File: src/rtl/pulse_peak_detector_if.sv
// Event output channel of the pulse peak detector: one valid/ready register
// carrying the extracted pulse fields.
interface pulse_peak_detector_if #(
  parameter int DATA_WIDTH = 16,
  parameter int TS_WIDTH   = 32,
  parameter int WIDTH_BITS = 8
);
  logic                         peak_valid;
  logic                         peak_ready;
  logic signed [DATA_WIDTH-1:0] peak_amplitude;
  logic [TS_WIDTH-1:0]          peak_time;
  logic [WIDTH_BITS-1:0]        peak_width;
  logic                         peak_truncated;
  logic                         peak_pileup;

  modport master (
    output peak_valid, peak_amplitude, peak_time, peak_width,
           peak_truncated, peak_pileup,
    input  peak_ready
  );

  modport slave (
    input  peak_valid, peak_amplitude, peak_time, peak_width,
           peak_truncated, peak_pileup,
    output peak_ready
  );
endinterface

File: src/rtl/pulse_peak_detector.sv
// Threshold-crossing pulse detector on the trapezoidal filter stream; emits one
// event (peak, peak time, width, flags) per pulse through a single-entry register.
module pulse_peak_detector #(
  parameter int DATA_WIDTH     = 16,
  parameter int TS_WIDTH       = 32,
  parameter int WIDTH_BITS     = 8,
  parameter int MAX_WIDTH      = 255,
  parameter int HYST           = 10,
  parameter int HOLDOFF_CYCLES = 4,
  parameter int DROP_BITS      = 16
) (
  input  logic                         clk,
  input  logic                         reset,
  input  logic signed [DATA_WIDTH-1:0] filter_data,
  input  logic signed [DATA_WIDTH-1:0] threshold,
  pulse_peak_detector_if.master        peak,
  output logic [DROP_BITS-1:0]         drop_count
);

  typedef enum logic [1:0] {IDLE, ACTIVE, HOLDOFF, REARM} state_t;

  localparam int HC_W = (HOLDOFF_CYCLES > 1) ? $clog2(HOLDOFF_CYCLES) : 1;
  localparam logic signed [DATA_WIDTH:0] HYST_EXT  = (DATA_WIDTH+1)'(HYST);
  localparam logic [WIDTH_BITS-1:0]      MAX_W     = WIDTH_BITS'(MAX_WIDTH);
  localparam logic [HC_W-1:0]            HOLD_LOAD = HC_W'(HOLDOFF_CYCLES - 1);

  state_t                       state;
  logic [TS_WIDTH-1:0]          ts;
  logic signed [DATA_WIDTH-1:0] max_q;
  logic [TS_WIDTH-1:0]          tmax_q;
  logic [WIDTH_BITS-1:0]        width_q;
  logic [HC_W-1:0]              hold_cnt;
  logic                         pileup_pending;

  logic                         out_valid;
  logic signed [DATA_WIDTH-1:0] out_amplitude;
  logic [TS_WIDTH-1:0]          out_time;
  logic [WIDTH_BITS-1:0]        out_width;
  logic                         out_truncated;
  logic                         out_pileup;

  // One extra bit keeps threshold - HYST from wrapping near the negative limit.
  logic signed [DATA_WIDTH:0] thr_ext;
  logic signed [DATA_WIDTH:0] sample_ext;
  logic signed [DATA_WIDTH:0] end_level;
  logic                       start_hit;
  logic                       end_hit;
  logic                       above_end;

  assign thr_ext    = {threshold[DATA_WIDTH-1], threshold};
  assign sample_ext = {filter_data[DATA_WIDTH-1], filter_data};
  assign end_level  = thr_ext - HYST_EXT;
  assign start_hit  = filter_data > threshold;
  assign end_hit    = sample_ext < end_level;
  assign above_end  = sample_ext > end_level;

  logic                         close;
  logic                         close_trunc;
  logic signed [DATA_WIDTH-1:0] upd_max;
  logic [TS_WIDTH-1:0]          upd_tmax;
  logic [WIDTH_BITS-1:0]        upd_width;

  always_comb begin
    // NOTE: every output gets a default first so no path can infer a latch.
    close       = 1'b0;
    close_trunc = 1'b0;
    upd_max     = max_q;
    upd_tmax    = tmax_q;
    upd_width   = width_q;
    if (state == ACTIVE) begin
      if (end_hit) begin
        close = 1'b1;
      end else begin
        upd_width = width_q + 1'b1;
        if (filter_data > max_q) begin
          upd_max  = filter_data;
          upd_tmax = ts;
        end
        if (upd_width == MAX_W) begin
          close       = 1'b1;
          close_trunc = 1'b1;
        end
      end
    end
  end

  // NOTE: all state here is updated with <= so every read sees pre-edge values.
  always_ff @(posedge clk) begin
    if (!reset) begin
      state          <= IDLE;
      ts             <= '0;
      max_q          <= '0;
      tmax_q         <= '0;
      width_q        <= '0;
      hold_cnt       <= '0;
      pileup_pending <= 1'b0;
      out_valid      <= 1'b0;
      out_amplitude  <= '0;
      out_time       <= '0;
      out_width      <= '0;
      out_truncated  <= 1'b0;
      out_pileup     <= 1'b0;
      drop_count     <= '0;
    end else begin
      ts <= ts + 1'b1;

      case (state)
        IDLE: begin
          if (start_hit) begin
            state   <= ACTIVE;
            max_q   <= filter_data;
            tmax_q  <= ts;
            width_q <= WIDTH_BITS'(1);
          end
        end
        ACTIVE: begin
          max_q   <= upd_max;
          tmax_q  <= upd_tmax;
          width_q <= upd_width;
          if (close) begin
            state    <= (HOLDOFF_CYCLES == 0) ? REARM : HOLDOFF;
            hold_cnt <= HOLD_LOAD;
          end
        end
        HOLDOFF: begin
          if (start_hit) pileup_pending <= 1'b1;
          if (hold_cnt == '0) state <= REARM;
          else                hold_cnt <= hold_cnt - 1'b1;
        end
        REARM: begin
          if (!above_end) state <= IDLE;
        end
        default: state <= IDLE;
      endcase

      // A close consumes the pending pileup flag whether the event lands or drops.
      if (close) begin
        pileup_pending <= 1'b0;
        if (!out_valid || peak.peak_ready) begin
          out_valid     <= 1'b1;
          out_amplitude <= upd_max;
          out_time      <= upd_tmax;
          out_width     <= upd_width;
          out_truncated <= close_trunc;
          out_pileup    <= pileup_pending;
        end else if (drop_count != '1) begin
          drop_count <= drop_count + 1'b1;
        end
      end else if (out_valid && peak.peak_ready) begin
        out_valid <= 1'b0;
      end
    end
  end

  assign peak.peak_valid     = out_valid;
  assign peak.peak_amplitude = out_amplitude;
  assign peak.peak_time      = out_time;
  assign peak.peak_width     = out_width;
  assign peak.peak_truncated = out_truncated;
  assign peak.peak_pileup    = out_pileup;

endmodule
File: src/flat_wrapper.sv
// flat-port wrapper written by rule: the top's interface ports become plain ports
module pulse_peak_detector_flat 
#(
  parameter int DATA_WIDTH     = 16,
  parameter int TS_WIDTH       = 32,
  parameter int WIDTH_BITS     = 8,
  parameter int MAX_WIDTH      = 255,
  parameter int HYST           = 10,
  parameter int HOLDOFF_CYCLES = 4,
  parameter int DROP_BITS      = 16
)
  (clk, reset, filter_data, threshold, drop_count, peak_peak_valid, peak_peak_amplitude, peak_peak_time, peak_peak_width, peak_peak_truncated, peak_peak_pileup, peak_peak_ready);
  pulse_peak_detector_if #(.DATA_WIDTH(DATA_WIDTH), .TS_WIDTH(TS_WIDTH), .WIDTH_BITS(WIDTH_BITS)) peak_i ();
  input  logic clk;
  input  logic reset;
  input  logic signed [DATA_WIDTH-1:0] filter_data;
  input  logic signed [DATA_WIDTH-1:0] threshold;
  output logic [DROP_BITS-1:0] drop_count;
  output wire logic [$bits(peak_i.peak_valid)-1:0] peak_peak_valid;
  output wire logic [$bits(peak_i.peak_amplitude)-1:0] peak_peak_amplitude;
  output wire logic [$bits(peak_i.peak_time)-1:0] peak_peak_time;
  output wire logic [$bits(peak_i.peak_width)-1:0] peak_peak_width;
  output wire logic [$bits(peak_i.peak_truncated)-1:0] peak_peak_truncated;
  output wire logic [$bits(peak_i.peak_pileup)-1:0] peak_peak_pileup;
  input wire logic [$bits(peak_i.peak_ready)-1:0] peak_peak_ready;
  assign peak_peak_valid = peak_i.peak_valid;
  assign peak_peak_amplitude = peak_i.peak_amplitude;
  assign peak_peak_time = peak_i.peak_time;
  assign peak_peak_width = peak_i.peak_width;
  assign peak_peak_truncated = peak_i.peak_truncated;
  assign peak_peak_pileup = peak_i.peak_pileup;
  assign peak_i.peak_ready = peak_peak_ready;
  pulse_peak_detector #(.DATA_WIDTH(DATA_WIDTH), .TS_WIDTH(TS_WIDTH), .WIDTH_BITS(WIDTH_BITS), .MAX_WIDTH(MAX_WIDTH), .HYST(HYST), .HOLDOFF_CYCLES(HOLDOFF_CYCLES), .DROP_BITS(DROP_BITS)) u_core (.clk(clk), .reset(reset), .filter_data(filter_data), .threshold(threshold), .peak(peak_i), .drop_count(drop_count));
endmodule
File: config.mk
export PLATFORM = ihp-sg13g2
export DESIGN_NAME = pulse_peak_detector_flat
export DESIGN_NICKNAME = d
export VERILOG_FILES = /design/src/rtl/pulse_peak_detector_if.sv /design/src/rtl/pulse_peak_detector.sv /design/src/flat_wrapper.sv
export SDC_FILE = /design/constraint.sdc
export NUM_CORES = 1
export LEC_CHECK = 0
export ABC_AREA = 1
export BUFFER_PORTS_ARGS = -buffer_cell sg13g2_buf_2
export CORE_MARGIN = 20
export CORE_UTILIZATION = 50
export DETAILED_ROUTE_END_ITERATION = 10
export PLACE_DENSITY = 0.71
export REMOVE_ABC_BUFFERS = 1
export SLEW_MARGIN = 10
export SYNTH_ARGS = -nofsm -noshare
export SYNTH_HDL_FRONTEND = slang
export SYNTH_SLANG_ARGS = --single-unit
File: constraint.sdc
create_clock -name clk -period 3.61 [get_ports clk]
set_clock_uncertainty 0.1 [all_clocks]
set_input_delay 0.5415 -clock clk [delete_from_list [all_inputs] [get_ports clk]]
set_output_delay 0.5415 -clock clk [all_outputs]
set_load 0.01 [all_outputs]
==> results of run 1 <==
cells by family after synthesis:
logic type	Yosys count
and+or+nand+nor	655
AOI/OAI and AO/OA	327
xor gates and xnor gates	22
DFF	168
other	1
buffers and inverters	191
per-layer routing:
layer   routed length (um)  track usage (%)  vias to the layer above
Metal2               19800             23.0                     4138
Metal1                   -                -                     5101
Metal4                1100           0.0964                        0
Metal3               15900             14.0                      201
Metal5                   0                0                        -
worst max-delay path: cells and delay by family:
kind	cells	cell delay, ps
simple gates	12	1670
compound gates	1	90
buf+inv	4	530
xor+xnor	1	170
worst max-delay path by stage:
stage                          from                            end  cells after the start
finish                 threshold[7]  u_core.peak.peak_amplitude[2]                     18
global route           threshold[7]  u_core.peak.peak_amplitude[1]                     18
CTS                    threshold[7]      u_core.peak.peak_time[22]                     18
detailed placement     threshold[7]      u_core.peak.peak_time[22]                     18
global placement       threshold[7]      u_core.peak.peak_time[17]                     18
floorplan           u_core.state[0]              u_core.width_q[2]                      7
flip-flops by register name (all words and copies together), names as in the netlist:
register	flops
u_core.peak.peak_valid	1
u_core.pileup_pending	1
u_core.width_q	8
u_core.state	2
u_core.peak.peak_width	8
u_core.peak.peak_amplitude	16
u_core.hold_cnt	2
u_core.peak.peak_pileup	1
u_core.tmax_q	32
u_core.ts	32
u_core.max_q	16
u_core.peak.peak_time	32
u_core.peak.peak_truncated	1
u_core.drop_count	16
cells in the final DEF (no fill, tap or decap), drive strengths merged:
cell and n:
o21ai 193, a22oi 9, nand2b 26, nand3 30, nand2 189, and3 2
xor2 3, nand4 18, a21o 2, nor3 37, nor2 297, dfrbpq 168
nor4 8, tiehi 168, a221oi 3, a21oi 120, xnor2 19, or2 1
and2 3, or3 1, buf 258, inv 118, nor2b 43
final cells by class:
cell class	count	area share, %
repair buffers	209	7.91
flip-flops and latches	168	37.2
tie cells	168	5.52
inverters	110	2.82
clock buffers	49	6.81
multi-input cells	1004	39.5
clock inverters	8	0.197
stage by stage:
step / utilization, % / cells / setup TNS (ps)
6_report: 60.8 / 1716 / 0
3_3_place_gp: 56.5 / 1659 / 0
2_1_floorplan: - / 1450 / -1500
5_1_grt: 60.8 / 1716 / 0
3_5_place_dp: 56.5 / 1659 / 0
4_1_cts: 60.8 / 1716 / 0
power by group:
part           switching (mW)  internal [mW]  total (mW)
clock                   0.623           1.32        1.94
sequential              0.142           2.97        3.12
combinational           0.844          0.491        1.33
total                    1.61           4.79        6.39
==> results.yml, run 1 <==
status:
  outcome: "complete, but fails checks"
  violations: "fanout limit"
logic_synthesis:
  synth_top_flop_cell: "dfrbpq_1"
  synth_comb_area_leader: "simple AND/OR/NAND/NOR gates"
  synth_compound_gate_area_share_pct: 16.4
  synthMuxAreaShare_pct: 0
  synth_area_per_cell_um2: 13.7
  synth_top_cell_area_share_pct: 44.2
  ys_ff_latch: 168
  yosys.area_share.simple_pct: 28.8
  ys_top_cells_by_area: "dfrbpq_1, nor2_1, o21ai_1"
  yosys-top-cells-count: "nor2_1, o21ai_1, dfrbpq_1, nand2_1, a21oi_1"
  netlist_instances: 1364
  synth_area_um2: 18600
  synth.distinct_cells: 34
  synth_most_common_cell: "nor2_1"
  synth-seq-area-share_pct: 44.2
  synthXorXnorAreaFrac_pct: 1.71
  synth_warnings: 1
  synth_top_area_cell: "dfrbpq_1"
global_routing:
  grt_max_degree: 17
  antenna_found_initial: 0
  grt_pass1_vias: 9529
  gr-usage-all-layers_pct: 9.01
  grt_pass1_wl_mm: 59.5
  gr-total-overflow: 0
finish:
  seq_area_um2: 8230
  fill_cells: 2006
  area.growth.synth_to_final_pct: 18.7
  multiInputGateArea_um2: 8730
  diodes: 0
  finalNetCount: 1745
  drive_gt1_share_pct: 14.2
  stdcell_area_um2: 22100
clock_tree:
  cts_hold_buf: 0
  ctsLongestPathBuffers: 3
  cts_resized: 0
  path_clk_slew_ps: 30
  htree_levels: 5
  insertion_delay_ps: 370
  clock_sinks: 168
  tritoncts: "built"
  cts_buffers: 49
  cts_setup_buffers: 0
  clockRootBuffer: "buf_8"
worst_setup_path:
  start_kind: "primary input"
  rrSetupSlack_ps: 1160
  cpMostUsedCell: "nor2_1"
  rr_startpoint: "u_core.drop_count[0]"
  critPathSlowestCell: "nand4_1"
  path_max_fanout: 8
  cp.arrival_ps: 2990
  timing.rr.end: "u_core.drop_count[6]"
  r2r_cells: 20
  worstSetupEndpointType: "flip-flop"
  required_ps: 3750
  worstSetupPathType: "primary input to flip-flop"
  worstPathCellList: "buf_2, inv_2, nand4_1, nor3_2, nand4_1, xnor2_1, nand3_1, nor2_2, nand2_1, nand2_2, nand2_2, nor2b_2, buf_1, buf_1, nor2_1, nor2_1, a21oi_1, nor2_1"
  critPathMaxStageDelay_ps: 340
sta:
  setup_slack_ps: 759
  setup-violations-final: 0
  post-route-period-util_pct: 79.0
  final-hold-violation-count: 0
  relSlewSlack_pct: 86.9
  maxSlewViolCount: 0
  drv_fanout: 1
  rsz0062_at_grt: "no"
  min_period_ps: 2850
  timing.fmax_mhz: 351
  worst_pin_slew_ps: 329
  hold_slack_ps: 192
placement:
  port_buffers: 109
  gp_congestion: 0.499
  post-dp-hpwl_mm: 28.8
  pre_cts_slack_ps: 419
  detailed_place.area_um2: 20600
die:
  start_util_pct: 51.2
  taps: 0
  row_count: 50
  die_y_um: 233
  die_w_um: 233
  die-area_um2: 54300
  io_pins: 110
  core_area_um2: 36400
flow_run:
  maxCapViolCount: 0
drt:
  num_vias: 9440
  firstDrtPassIters: 5
  wl_per_cell_um: 21.4
  drt.antenna.violating_nets: 0
  route.detailed.drc: 0
  vias_per_cell: 5.50
  wl_mm: 36.8
  drt_iter0_markers: 581
power:
  leakage_nw: 995
  peakVddDrop_uv: 7690
  total_power_mw: 6.39
  powerDensity_nw_per_um2: 289
hold_path:
  hold_start: "u_core.drop_count[4]"
  holdCritPathClass: "flip-flop to flip-flop"
  hold_depth: 2
  min_to: "u_core.drop_count[4]"
Power figures use the tool's default switching activity.
==> run 2: changes to the inputs <==
PLACE_DENSITY = 0.73   (was 0.71)
clock period = 2.4 ns   (was 3.61 ns; I/O delays follow)
==> run 2 against run 1 <==
  * The flow still finishes with violations (fanout limit)
  * Critical path type is now flip-flop to flip-flop
  * Power rose by 54%
  * Sequential share of layout area fell by 1.5 points
  * Worst setup slack got worse by 610 ps
  * Final cell count rose by 4.1%
  * Worst hold slack got worse by 53 ps
  * Die area did not move
  * Clock power rose by 51%
  * Core utilization rose by 2.6 points
==> results.yml, run 2 (synthesis gave the netlist of run 1 again) <==
placement:
  pre_cts_slack_ps: -96.9
  detailed_place.area_um2: 21400
  dp.cells: 1720
  gp_congestion: 0.507
  port_buffers: 109
  post-dp-hpwl_mm: 29.4
global_routing:
  gr-usage-all-layers_pct: 9.14
  grt_pass1_wl_mm: 60.2
  gr-total-overflow: 0
  antenna_found_initial: 0
  grt_max_degree: 17
  grt_pass1_vias: 9716
sta:
  hold_slack_ps: 139
  fin_tns_setup_ps: 0
  setup_slack_ps: 147
  final-hold-violation-count: 0
  timing.fmax_mhz: 444
  setup-violations-final: 0
  maxSlewViolCount: 0
  worst_pin_slew_ps: 312
  drv_fanout: 1
  min_period_ps: 2250
  relSlewSlack_pct: 87.6
  post-route-period-util_pct: 93.9
power:
  peakVddDrop_uv: 9400
  total_power_mw: 9.83
  leakage_nw: 957
  powerDensity_nw_per_um2: 427
worst_setup_path:
  required_ps: 2540
  critPathSlowestCell: "dfrbpq_1"
  worstPathCellList: "nand2_2, nor2_2, nand2_1, nor2_2, nand2_2, nor2_2, nand2_2, nor2_2, nand2_2, nor2_2, nand3_1, nor2_2, nand2_2, nor2_2, nand3_1, nor3_2, o21ai_1, a21oi_1"
  worstSetupPathType: "flip-flop to flip-flop"
  rr_startpoint: "u_core.ts[0]"
  path_max_fanout: 5
  cp.arrival_ps: 2400
  critPathMaxStageDelay_ps: 230
  cpMostUsedCell: "nor2_2"
  crit_path_start: "u_core.ts[0]"
  worstSetupEndpointType: "flip-flop"
  start_kind: "flip-flop"
finish:
  multiInputGateArea_um2: 8770
  layout_commonest_cell: "nor2_1"
  final_core_util_pct: 63.4
  fill_cells: 1951
  fin_cells: 1787
  final_cell_mix: "nor2_1, o21ai_1, dfrbpq_1, tiehi, nand2_1"
  finalNetCount: 1816
  area.growth.synth_to_final_pct: 23.8
  stdcell_area_um2: 23000
  seq_area_um2: 8230
  diodes: 0
  drive_gt1_share_pct: 16.2
drt:
  wl_per_cell_um: 21.2
  drt_iter0_markers: 523
  wl_mm: 37.9
  firstDrtPassIters: 5
  drt.antenna.violating_nets: 0
  num_vias: 9760
  vias_per_cell: 5.46
  route.detailed.drc: 0
  wl_metal4_mm: 1.03
  routed-wl-metal3_mm: 15.9
  wl_metal2_mm: 21.0
die:
  die_y_um: 233
  die_w_um: 233
  die-area_um2: 54300
  start_util_pct: 51.2
  taps: 0
  io_pins: 110
  row_count: 50
  core_area_um2: 36400
clock_tree:
  path_clk_slew_ps: 30
  tritoncts: "built"
  cts_hold_buf: 0
  insertion_delay_ps: 380
  clockRootBuffer: "buf_8"
  htree_levels: 5
  clock_sinks: 168
  cts_buffers: 49
  ctsLongestPathBuffers: 3
hold_path:
  hold_start: "reset"
  holdCritPathClass: "primary input to flip-flop"
status:
  outcome: "complete, but fails checks"
  violations: "fanout limit"
flow_run:
  maxCapViolCount: 0
[run 2: final timing paths]
| kind | to | slack (ps) | depth (start not counted) |
|---|---|---|---|
| setup / recovery | u_core.ts[20] | 150 | 18 |
| hold / removal | u_core.ts[0] | 140 | 3 |
| setup reg to reg | u_core.ts[20] | 150 | 18 |
| hold reg to reg | u_core.drop_count[10] | 190 | 2 |
[run 2: routing by layer]
| metal | vias to the layer above | share of wire (%) | global-route usage [%] |
|---|---|---|---|
| Metal5 | - | 0.032 | 0 |
| Metal4 | 2 | 2.7 | 0.0723 |
| Metal3 | 202 | 42 | 13.9 |
| Metal2 | 4299 | 55 | 23.7 |
| Metal1 | 5257 | - | - |
[run 2: critical path: cells and delay by family (launching register included)]
kind	cells	cell delay, ps
flops	1	230
compound gates	2	150
simple gates	16	1670
[run 2: layout make-up]
| type | instances | share of cell area (%) |
|---|---|---|
| Clock buffer | 49 | 6.53 |
| Clock inverter | 8 | 0.189 |
| Inverter | 110 | 2.70 |
| Multi-Input combinational cell | 1004 | 38.1 |
| Sequential cell | 168 | 35.7 |
| Tie cell | 168 | 5.29 |
| Timing Repair Buffer | 280 | 11.5 |
[run 2: report_power, final]
group	internal, mW	total, mW	switching (mW)
clock network	1.99	2.92	0.931
registers	4.47	4.69	0.216
logic	0.911	2.22	1.31
[run 2: repair_timing]
item | CTS | global route
gates resized for setup | 0 | 8
setup endpoints to repair | 0 | 22
setup buffers | 0 | 10
==> run 3: changes to the inputs <==
--- a/config.mk
+++ b/config.mk
@@ -7,3 +7,3 @@
 export LEC_CHECK = 0
-export ABC_AREA = 1
+export ABC_AREA = 0
 export BUFFER_PORTS_ARGS = -buffer_cell sg13g2_buf_2
==> constraint.sdc (replaced) <==
create_clock -name clk -period 2.4 [get_ports clk]
set_clock_uncertainty 0.1 [all_clocks]
set_input_delay 0.12 -clock clk [delete_from_list [all_inputs] [get_ports clk]]
set_output_delay 0.12 -clock clk [all_outputs]
set_load 0.01 [all_outputs]
==> run 3 against run 2 <==
  * The flow still finishes with violations (fanout limit)
  * Area after synthesis is 0.88% higher
  * Sequential power shrank 12%
  * Non-clock buffer count down 59
  * Flip-flop and latch count unchanged
  * Fmax is 1.1% higher
  * Synthesized cell count is 13% lower
  * Core utilization down 1.8 points
  * Critical path type is now primary input to flip-flop
  * Register-to-register slack better by 30 ps
  * Combinational power fell by 48%
  * Power shrank 17%
==> results.yml, run 3 <==
finish:
  area.growth.synth_to_final_pct: 19.8
  final_core_util_pct: 61.6
  diodes: 0
  final_cell_mix: "nor2_1, dfrbpq_1, tiehi"
  finalNetCount: 1572
  drive_gt1_share_pct: 14.5
  layout_commonest_cell: "nor2_1"
  fin_cells: 1543
drt:
  drt_iter0_markers: 376
  vias_per_cell: 5.53
  wl_mm: 34.6
  route.detailed.drc: 0
  num_vias: 8534
  firstDrtPassIters: 5
  drt.antenna.violating_nets: 0
  wl_per_cell_um: 22.4
power:
  powerDensity_nw_per_um2: 364
  leakage_nw: 999
  total_power_mw: 8.20
  peakVddDrop_uv: 7240
worst_setup_path:
  worstSetupPathType: "primary input to flip-flop"
  critPathSlowestCell: "a221oi_1"
  critPathMaxStageDelay_ps: 310
  required_ps: 2550
  path_max_fanout: 8
  start_kind: "primary input"
  cp.arrival_ps: 2380
  worstPathCellList: "buf_2, nor4_1, and3_1, buf_1, nand2_2, nor2_1, nand2_1, a221oi_1, nor3_2, buf_2, buf_1, nor4_2, nand2_1, mux2_1"
  worstSetupEndpointType: "flip-flop"
sta:
  setup_slack_ps: 172
  maxSlewViolCount: 0
  rsz0062_at_grt: "no"
  drv_fanout: 1
  worst_pin_slew_ps: 317
  timing.fmax_mhz: 449
  post-route-period-util_pct: 92.8
  relSlewSlack_pct: 87.4
  final-hold-violation-count: 0
  min_period_ps: 2230
  setup-violations-final: 0
  hold_slack_ps: 31.8
global_routing:
  grt_max_degree: 17
  use_metal4_pct: 0.0641
  gr-usage-all-layers_pct: 8.41
  grtUsagemetal3_pct: 13.1
  grt_pass1_vias: 8906
  grt_busiest_layer: "Metal2"
  grt_pass1_wl_mm: 55.2
  antenna_found_initial: 0
  gr-total-overflow: 0
  metal2_usage_pct: 21.4
placement:
  post-dp-hpwl_mm: 26.6
  port_buffers: 109
  gp_congestion: 0.503
  pre_cts_slack_ps: -110
  dp.cells: 1480
die:
  row_count: 50
  core_area_um2: 36600
  io_pins: 110
  die-area_um2: 54700
  die_y_um: 234
  taps: 0
  die_w_um: 234
  start_util_pct: 51.4
clock_tree:
  path_clk_slew_ps: 30
  htree_levels: 5
  tritoncts: "built"
  cts_setup_buffers: 0
  clock_sinks: 168
  cts_buffers: 49
  clockRootBuffer: "buf_8"
  insertion_delay_ps: 370
  ctsLongestPathBuffers: 3
logic_synthesis:
  synth.distinct_cells: 37
  synth_top_area_cell: "dfrbpq_1"
  netlist_instances: 1185
  synth-seq-area-share_pct: 43.8
  ys_ff_latch: 168
  synth_top_cell_area_share_pct: 43.8
  synth_top_flop_cell: "dfrbpq_1"
  synth_most_common_cell: "nor2_1"
  ys_top_cells_by_area: "dfrbpq_1, mux2_1, nor2_1"
  synth_area_per_cell_um2: 15.9
  synth_warnings: 1
  yosys-top-cells-count: "nor2_1, dfrbpq_1, inv_1"
  synth_area_um2: 18800
status:
  violations: "fanout limit"
  outcome: "complete, but fails checks"
hold_path:
  holdCritPathClass: "primary input to flip-flop"
flow_run:
  maxCapViolCount: 0
==> run 3: changes by cell type after synthesis, moves of 12 or more <==
cell,delta
a21oi_1,-55
a21oi_2,+21
a221oi_1,+14
and4_1,+12
buf_8,-12
inv_1,+16
mux2_1,+104
nand2_1,-120
nand2_2,-18
nor2_1,-75
nor2_2,-33
nor2b_1,-16
o21ai_1,-100
xnor2_1,+32
==> run 3: path summary, 6_finish.rpt <==
kind	to	startpoint	slack, ps	cells past startpoint
max	u_core.drop_count[7]	threshold[8]	170	14
min	u_core.max_q[4]	filter_data[4]	30	4
max reg2reg	u_core.ts[25]	u_core.ts[1]	180	12
min reg2reg	u_core.peak.peak_width[5]	u_core.peak.peak_width[5]	190	2
==> run 3: through the flow <==
step | TNS [ps] | instance area, um^2
2_1_floorplan | -155910 | 18900
6_report | 0 | 22500
5_1_grt | 0 | 22500
3_5_place_dp | -3000 | 20900
4_1_cts | 0 | 22500
3_3_place_gp | -105 | 20900
==> run 3: cell families after synthesis <==
family | synth area share, %
AND/OR/NAND/NOR | 19.5
AO/OA/AOI/OAI | 12.4
buffers and inverters | 9.50
flip-flops | 43.8
multiplexers | 10.0
XOR/XNOR | 4.71
other | 0.0386
==> run 3: layout make-up <==
class,instances,area [um^2]
Fill cell,1948,14100
Tie cell,168,1220
Sequential cell,168,8230
Clock buffer,49,1500
Inverter,119,648
Timing Repair Buffer,221,2100
Clock inverter,8,43.5
Multi-Input combinational cell,810,8760
==> run 3: metal layers <==
layer / vias to the layer above / wire length (um)
Metal1: 4660 / -
Metal2: 3706 / 18900
Metal3: 168 / 14800
Metal4: 0 / 838
Metal5: - / 0
==> run 3: timing repair <==
action | CTS | global route
endpoints found under the setup margin | 0 | 2
hold buffers | 6 | 0
resized for setup | 0 | 1
endpoints found under the hold margin | 12 | 0
==> run 3: power by group <==
part	switching [mW]	internal [mW]
combinational	0.608	0.544
sequential	0.0762	4.04
clock	0.938	1.99
total	1.62	6.57
==> run 3: critical path: cells and delay by family <==
family                 cells  cell delay, ps
and+or+nand+nor            8            1230
buffers and inverters      4             580
muxes                      1             140
AOI/OAI and AO/OA          1             310
